[src/rtl/muldiv_unit.sv]
// Multi-cycle RV32M multiply/divide unit for the execute stage.
// Accepts one op at a time, carries a writeback tag, and resolves
// divide-by-zero and signed-overflow divides without iterating.
//
// Handshakes: a transfer happens on a rising edge where valid && ready.
// The input side (in_valid/in_ready) only transfers in IDLE and never while
// flush is high. The output side holds out_valid, out and tag_out steady
// until out_ready is seen, and the unit only reopens in_ready on the cycle
// after that transfer.
module muldiv_unit #(
  parameter int DATA_WIDTH = 32,
  parameter int TAG_WIDTH  = 5
) (
  input  logic                  clk,
  input  logic                  rst,
  input  logic                  flush,
  input  logic                  in_valid,
  output logic                  in_ready,
  input  logic [2:0]            funct3,
  input  logic [DATA_WIDTH-1:0] input0,
  input  logic [DATA_WIDTH-1:0] input1,
  input  logic [TAG_WIDTH-1:0]  tag_in,
  output logic                  out_valid,
  input  logic                  out_ready,
  output logic [DATA_WIDTH-1:0] out,
  output logic [TAG_WIDTH-1:0]  tag_out
);

  localparam int W  = DATA_WIDTH;
  localparam int CW = $clog2(DATA_WIDTH) + 1;
  localparam logic [W-1:0] MIN_NEG = {1'b1, {(W-1){1'b0}}};

  typedef enum logic [2:0] {
    S_IDLE,
    S_MUL,
    S_DIV,
    S_FIX,
    S_DONE
  } state_t;

  state_t state, state_nx;

  // opa holds the multiplicand, or the dividend magnitude that shifts into
  // the quotient during a divide; opb holds the multiplier or divisor magnitude.
  logic [W-1:0]     opa, opb, rem;
  logic [1:0]       op_lo;
  logic [TAG_WIDTH-1:0] tag_q;
  logic [CW-1:0]    cnt;
  logic             neg_q, neg_r;

  // Request decode, including the fast-path divides
  logic         accept, in_signed, dvz, ovf, special;
  logic [W-1:0] special_res, a_mag, b_mag;

  assign accept      = in_valid && (state == S_IDLE) && !flush;
  assign in_signed   = !funct3[0];
  assign dvz         = (input1 == '0);
  assign ovf         = in_signed && (input0 == MIN_NEG) && (input1 == '1);
  assign special     = funct3[2] && (dvz || ovf);
  assign special_res = dvz ? (funct3[1] ? input0 : '1) : (funct3[1] ? '0 : input0);
  assign a_mag       = (in_signed && input0[W-1]) ? -input0 : input0;
  assign b_mag       = (in_signed && input1[W-1]) ? -input1 : input1;

  // Multiply: sign-extend each operand to 2W bits as the op demands;
  // the low 2W bits of the product are exact for every signedness mix.
  logic           a_s, b_s;
  logic [2*W-1:0] a_x, b_x, prod;
  logic [W-1:0]   mul_res;

  assign a_s     = (op_lo == 2'b01) || (op_lo == 2'b10);
  assign b_s     = (op_lo == 2'b01);
  assign a_x     = {{W{a_s && opa[W-1]}}, opa};
  assign b_x     = {{W{b_s && opb[W-1]}}, opb};
  assign prod    = a_x * b_x;
  assign mul_res = (op_lo == 2'b00) ? prod[W-1:0] : prod[2*W-1:W];

  // Restoring divide step: trial-subtract the divisor from the shifted
  // partial remainder; a clear borrow bit means the quotient bit is 1.
  logic [W:0]   r_sh, diff;
  logic [W-1:0] q_fix, r_fix;

  assign r_sh  = {rem, opa[W-1]};
  assign diff  = r_sh - {1'b0, opb};
  assign q_fix = neg_q ? -opa : opa;
  assign r_fix = neg_r ? -rem : rem;

  // State register
  always_ff @(posedge clk) begin
    if (rst) state <= S_IDLE;
    else     state <= state_nx;
  end

  // Next-state and handshake outputs; flush returns to IDLE from anywhere
  always_comb begin
    state_nx  = state;
    in_ready  = 1'b0;
    out_valid = 1'b0;
    unique case (state)
      S_IDLE: begin
        in_ready = 1'b1;
        if (accept) begin
          if (!funct3[2])   state_nx = S_MUL;
          else if (special) state_nx = S_DONE;
          else              state_nx = S_DIV;
        end
      end
      S_MUL: state_nx = S_DONE;
      S_DIV: if (cnt == CW'(W - 1)) state_nx = S_FIX;
      S_FIX: state_nx = S_DONE;
      S_DONE: begin
        out_valid = 1'b1;
        if (out_ready) state_nx = S_IDLE;
      end
      default: state_nx = S_IDLE;
    endcase
    if (flush) state_nx = S_IDLE;
  end

  // Datapath: operand capture, iteration, and result/tag registers
  always_ff @(posedge clk) begin
    if (rst) begin
      opa     <= '0;
      opb     <= '0;
      rem     <= '0;
      op_lo   <= '0;
      tag_q   <= '0;
      cnt     <= '0;
      neg_q   <= 1'b0;
      neg_r   <= 1'b0;
      out     <= '0;
      tag_out <= '0;
    end else begin
      unique case (state)
        S_IDLE: begin
          if (accept) begin
            op_lo <= funct3[1:0];
            tag_q <= tag_in;
            cnt   <= '0;
            rem   <= '0;
            opa   <= funct3[2] ? a_mag : input0;
            opb   <= funct3[2] ? b_mag : input1;
            neg_q <= in_signed && (input0[W-1] ^ input1[W-1]);
            neg_r <= in_signed && input0[W-1];
            if (special) begin
              out     <= special_res;
              tag_out <= tag_in;
            end
          end
        end
        S_MUL: begin
          out     <= mul_res;
          tag_out <= tag_q;
        end
        S_DIV: begin
          opa <= {opa[W-2:0], ~diff[W]};
          rem <= diff[W] ? r_sh[W-1:0] : diff[W-1:0];
          cnt <= cnt + CW'(1);
        end
        S_FIX: begin
          out     <= op_lo[1] ? r_fix : q_fix;
          tag_out <= tag_q;
        end
        default: ;
      endcase
    end
  end

endmodule

[config.mk]
export PLATFORM = ihp-sg13g2
export DESIGN_NAME = muldiv_unit
export DESIGN_NICKNAME = d
export VERILOG_FILES = /design/src/rtl/muldiv_unit.sv
export SDC_FILE = /design/constraint.sdc
export NUM_CORES = 2
export LEC_CHECK = 0
export BUFFER_PORTS_ARGS = -buffer_cell sg13g2_buf_2
export CAP_MARGIN = 15
export CORE_UTILIZATION = 47
export CTS_CLUSTER_SIZE = 6
export DETAILED_ROUTE_END_ITERATION = 10
export PLACE_DENSITY = 0.71
export SLEW_MARGIN = 40
export SYNTH_ARGS = -nofsm -noshare
export SYNTH_HDL_FRONTEND = slang
export SYNTH_SLANG_ARGS = --single-unit
[constraint.sdc]
create_clock -name clk -period 12.35 [get_ports clk]
set_clock_uncertainty 0.05 [all_clocks]
set_input_delay 2.47 -clock clk [delete_from_list [all_inputs] [get_ports clk]]
set_output_delay 2.47 -clock clk [all_outputs]
set_load 0.02 [all_outputs]
* Word-level counts from Yosys, hierarchy flattened
Cells that the tools add are included.
** Cells by class
- Add/sub/neg operators :: 6
- $mul :: 1
- Eq/ne operators :: 13
- Mux-type cells :: 32
- Bitwise operators :: 2
- Reductions and logical operators :: 27
** Operator list (count)
- 2-to-1 mux 32 bit :: 16
- negation 32 bit :: 4
- case mux 32 bit (2 select lines) :: 2
- case mux 32 bit (3 select lines) :: 1
- equality test 32 bit, second input constant :: 2
- multiplier 33 x 33 -> 64 bit :: 1
- subtractor 33 x 32 -> 33 bit :: 1
- logical NOT 32 bit :: 1
- 2-to-1 mux 3 bit :: 5
- case mux 3 bit (4 select lines) :: 1
- case mux 6 bit (2 select lines) :: 1
- logical AND 1 bit :: 10
- 2-to-1 mux 5 bit :: 2
- case mux 5 bit (2 select lines) :: 1
- AND reduction 3 bit :: 3
- != test 2 bit, second input constant :: 4
- adder 6 x 1 -> 6 bit, second input constant :: 1
- equality test 3 x 2 -> 1 bit, second input constant :: 2
- equality test 6 x 5 -> 1 bit, second input constant :: 1
- 2-to-1 mux 6 bit :: 1
- AND reduction 2 bit :: 2
- nonzero test 2 bit :: 2
- OR reduction 2 bit :: 2
- equality test 3 x 1 -> 1 bit, second input constant :: 1
- 11 further kinds :: 14
** Word-level totals
- Flip-flop bits (word level) :: 151
- Input bits :: 77
- Output and inout bits :: 39
- Word-level logic and storage cells :: 92

* Longest topological paths before layout
- Word-level depth :: 9
- Depth in mapped cells :: 48
- Depth with buffers taken out :: 32

* Worst setup path after synthesis
OpenSTA, ideal clock, no wires.
- Path kind :: input-to-reg
- From :: input input1[0]
- To :: register out[6]
- Library setup time :: 117 ps
- Arrival time :: 5917 ps
- Required time :: 12183 ps
- Path slack :: 6266 ps
- Stages on the path :: 32
- Buffers on the path :: 6
- Path through :: buf_1 nor3_1 nor2b_1 nor2b_1 nor2b_1 nor2b_1 nand2b_1 nor3_1 nand2b_1 nor3_1 nand2b_1 nor3_1 nand2b_1 nor3_1 nand2b_1 nor3_1 nand2b_1 nor3_1 nand2b_1 nor3_1 nand2b_1 nor3_1 nor2b_1 buf_1 nand3b_1 buf_1 nand2_1 buf_1 buf_2 buf_1 o21ai_1 and2_1
** On the way
- Word-level cells in the longest chain between the ends :: 6
- Elaborated cells on any way between the ends :: 11
- Classes of those cells :: 2 x eq/ne; 4 x mux; 5 x reduce/logical
** RTL lines
- start: declaration :: RTL line 21 : input logic [DATA_WIDTH-1:0] input1,
- equality test 32 bit :: RTL line 58 : assign ovf = in_signed && (input0 == MIN_NEG) && (input1 == '1);
- logical AND 1 bit :: RTL line 58
- logical OR 1 bit :: RTL line 59 : assign special = funct3[2] && (dvz || ovf);
- logical AND 1 bit :: RTL line 59
- != test 2 bit (no line)
- AND reduction 3 bit (no line)
- end signal: assignment :: RTL line 145 : out <= special_res;
- end signal: assignment :: RTL line 151 : out <= mul_res;
- end signal: assignment :: RTL line 160 : out <= op_lo[1] ? r_fix : q_fix;
- end: declaration :: RTL line 25 : output logic [DATA_WIDTH-1:0] out,
Several ways; a longest one is shown, not always the timed one. The select of a mux whose other input is x is not followed.
A chain may end at the register's enable or synchronous reset.

* Worst setup path in the final report
- From :: register opb[16]
- To :: register out[29]
** On the way
- Word-level cells in the longest chain between the ends :: 3
** RTL lines
- start: declaration :: RTL line 45 : logic [W-1:0] opa, opb, rem;
- start signal: assignment :: RTL line 141 : opb <= funct3[2] ? b_mag : input1;
- multiplier 33 x 33 -> 64 bit :: RTL line 74 : assign prod = a_x * b_x;
- 2-to-1 mux 32 bit :: RTL line 75 : assign mul_res = (op_lo == 2'b00) ? prod[W-1:0] : prod[2*W-1:W];
- case mux 32 bit (3 select lines) :: RTL line 133 : unique case (state)
Every way passes these cells.

==> metrics.txt <==
CTS tree done; Vias 74.3k; row count about 130; Clock transition at path regs about 0.020 ns; die height 543 µm; Worst Hold Slack approximately 0.24 ns; crit-path max cell delay roughly 0.3 ns; IO buf count 115; Synth cell types 39; Wirelength per Cell roughly 28 µm; CTS max path bufs 3; largest net degree at the start of global routing 17; final setup fails 0; max-fanout violation count 1; global-route wire length before repair 460,000 µm; CP max-delay cell a221oi_1; Crit. End Element flop; clock power share between 20 and 30%; DP HPWL about 270,000 µm; Sw Share 39.7%; Synth area leader xnor2_1; hold_buf cts 0; RSZ-0062 raised after global routing false; flop-to-flop setup slack slightly below 5 ns; CP required 12.47 ns; cts repair resizes 0; proportion of layout cells with a drive suffix above 1 between 1.5 and 2%; register area share after synthesis ~6.1%; Primary FF master, synth dfrbpq_1; failing checks max-fanout violations; highest clock rate 0.134 GHz; FF-to-FF Start opb[16]; die footprint roughly 0.3 mm²; Synth area leaders xnor2_1 22%, nand2_1 11%, o21ai_1 8.5%, xor2_1 7.0%, dfrbpq_1 6.1%; Flop pwr share between 20 and 30%; P_leak 9000 nW; vias in the first global route around 66k; # IOs 116; Starting Density between 40 and 50%; Power Density between 20 and 25 mW/mm²; core area ~0.26 mm²; largest fanout on the critical path 8; CP Data Arrival Time 7.58 ns; Final Hold Vio Count 0; # Max-Cap Violations 0; final cycle utilization of the critical path about three fifths; net switching power 0.00113 W; vias per cell about 6.7; Worst VDD drop about 2.5 mV; GRT Residual Overflow 0; cell repeated most along the worst path buf_1; synth warn 1; Pins Over Slew Limit 0; Synth top area share 22.0%; WL final just over 300,000 µm; synthesized flop and latch total between 150 and 200; Die W 543 µm; headroom to the max-slew limit around 63%; initial antenna violation count 0; status finished, violations left; Metal3 Track Usage GR 19.6%; TAP cells 0; final setup margin 4.89 ns; worst flop-to-flop path endpoint out[29]; Hold Path Class reg -> reg; area growth from synthesis to layout -3.10%; hold path depth 2; drt pass-1 iters 7; Hold Path End tag_q[3]; Metal2 usage a little under a third; grt peak-use layer Metal2; worst hold start tag_q[3]; Worst Max-Slew Pin Slew roughly 0.92 ns; Final GP Congestion 0.542; ant diodes 0; DRC 0; placed cells ~11k; critical path startpoint opb[16]; Max H-tree Level 5; internal power about 0.0017 W; CTS Sinks around 150; Tmin final around 7.5 ns; clock latency on the worst-skew pair 0.30 ns; Post-CTS Setup Bufs 0; TritonCTS buffer count 49; Synth Instances about 11k; Worst Setup Start Kind flop; ANT nets after route 0; final-layout fill cell count ~16k; gr usage total between 10% and 20%; Post-Route Utilization 46.0%; setup TNS 0 ns; initial drt markers ~6k; Comb pwr share 46.6%; Root Buffer buf_16; fin cells 11.0k; DP Worst Slack 5.01 ns; post-layout net count about 11k; syn avg cell area between 10 and 15 µm²; worst setup path class reg -> reg; Synth Cell Area about 0.12 mm²; Worst R2R Path Depth 44; GRT Metal4 Usage between 1.5 and 2%
[critical path: cells and delay by family, from the launching register on]
kind	cells	cell delay [ns]
XOR/XNOR	8	1.39
flip-flops	1	0.29
AO/OA/AOI/OAI	15	2.10
buffers and inverters	13	2.57
AND/OR/NAND/NOR	8	0.92
[registers in the layout, indices dropped and copies added (netlist names)]
register	count
cnt	6
tag_out	5
neg_q	1
neg_r	1
out	32
opb	32
state	3
rem	32
op_lo	2
tag_q	5
opa	32
[power by group through the flow]
stage | logic (W) | registers [W] | clock network [W]
after floorplan | 0.00105 | 0.000693 | 0
after global placement | 0.00127 | 0.000715 | 0
after detailed placement | 0.00130 | 0.000716 | 0
after CTS | 0.00131 | 0.000711 | 0.000799
after global routing | 0.00145 | 0.000713 | 0.000824
final | 0.00133 | 0.000711 | 0.000809
[metal layers]
layer	routed length, µm	vias up
Metal5	1300	-
Metal4	34700	97
Metal3	130000	4250
Metal2	143000	33600
Metal1	-	36300
[worst max-delay path by stage]
stage              end  cells past startpoint
2_1_floorplan   out[6]                     32
3_3_place_gp   out[30]                     37
3_5_place_dp   out[30]                     37
4_1_cts        out[30]                     37
5_1_grt        out[29]                     44
6_report       out[29]                     44
[cell families (layout without fill, tap and decap cells)]
group	count (synthesis)	count (layout)	share of synthesized area, %
xor gates and xnor gates	2418	2418	29.0
muxes	55	55	0.823
AOI/OAI and AO/OA	2561	2561	20.9
buffers and inverters	1623	1185	12.4
and+or+nand+nor	4516	4516	30.8
other	1	151	0.00599
DFF	151	151	6.10
[through the flow]
stage | power (W) | area (µm²)
after floorplan | 0.00175 | 122000
after global placement | 0.00198 | 115000
after detailed placement | 0.00202 | 115000
after CTS | 0.00282 | 117000
after global routing | 0.00298 | 117000
final | 0.00285 | 117000
[area by class of cell]
class	instances	area, µm²	area share (%)
clock buffers	49	2220	1.89
repair buffers	884	6620	5.64
flip-flops and latches	151	7400	6.30
inverters	243	1320	1.13
clock inverters	9	49.0	0.0417
multi-input cells	9550	98700	84.1
tie cells	151	1100	0.933
[layout by cell type (no fill, tap or decap), drive strengths merged, types with 201 or more instances in the layout]
master     n
a21o     248
a21oi    767
a22oi    306
and2     305
buf      933
inv      252
nand2   1904
nand2b   201
nand4    237
nor2     848
nor3     221
o21ai   1133
or2      219
xnor2   1835
xor2     583
[synth_stat cells (2+ instances only)]
library cell,n
a21o_1,246
buf_4,181
nand2_2,3
xnor2_1,1835
nor3_1,220
or4_1,17
buf_16,2
and2_1,305
nor4_1,30
o21ai_1,1133
a22oi_1,306
or3_1,70
a21o_2,2
nand4_1,237
and3_1,62
nand2b_1,201
dfrbpq_1,151
a21oi_1,760
nand3_1,172
xor2_1,583
nor2b_1,169
nor2_1,847
mux2_1,55
a221oi_1,107
and4_1,27
a21oi_2,7
buf_8,119
buf_1,864
buf_2,214
nand2_1,1901
or2_1,219
inv_1,242
nand3b_1,32
Power figures use the tool's default switching activity.
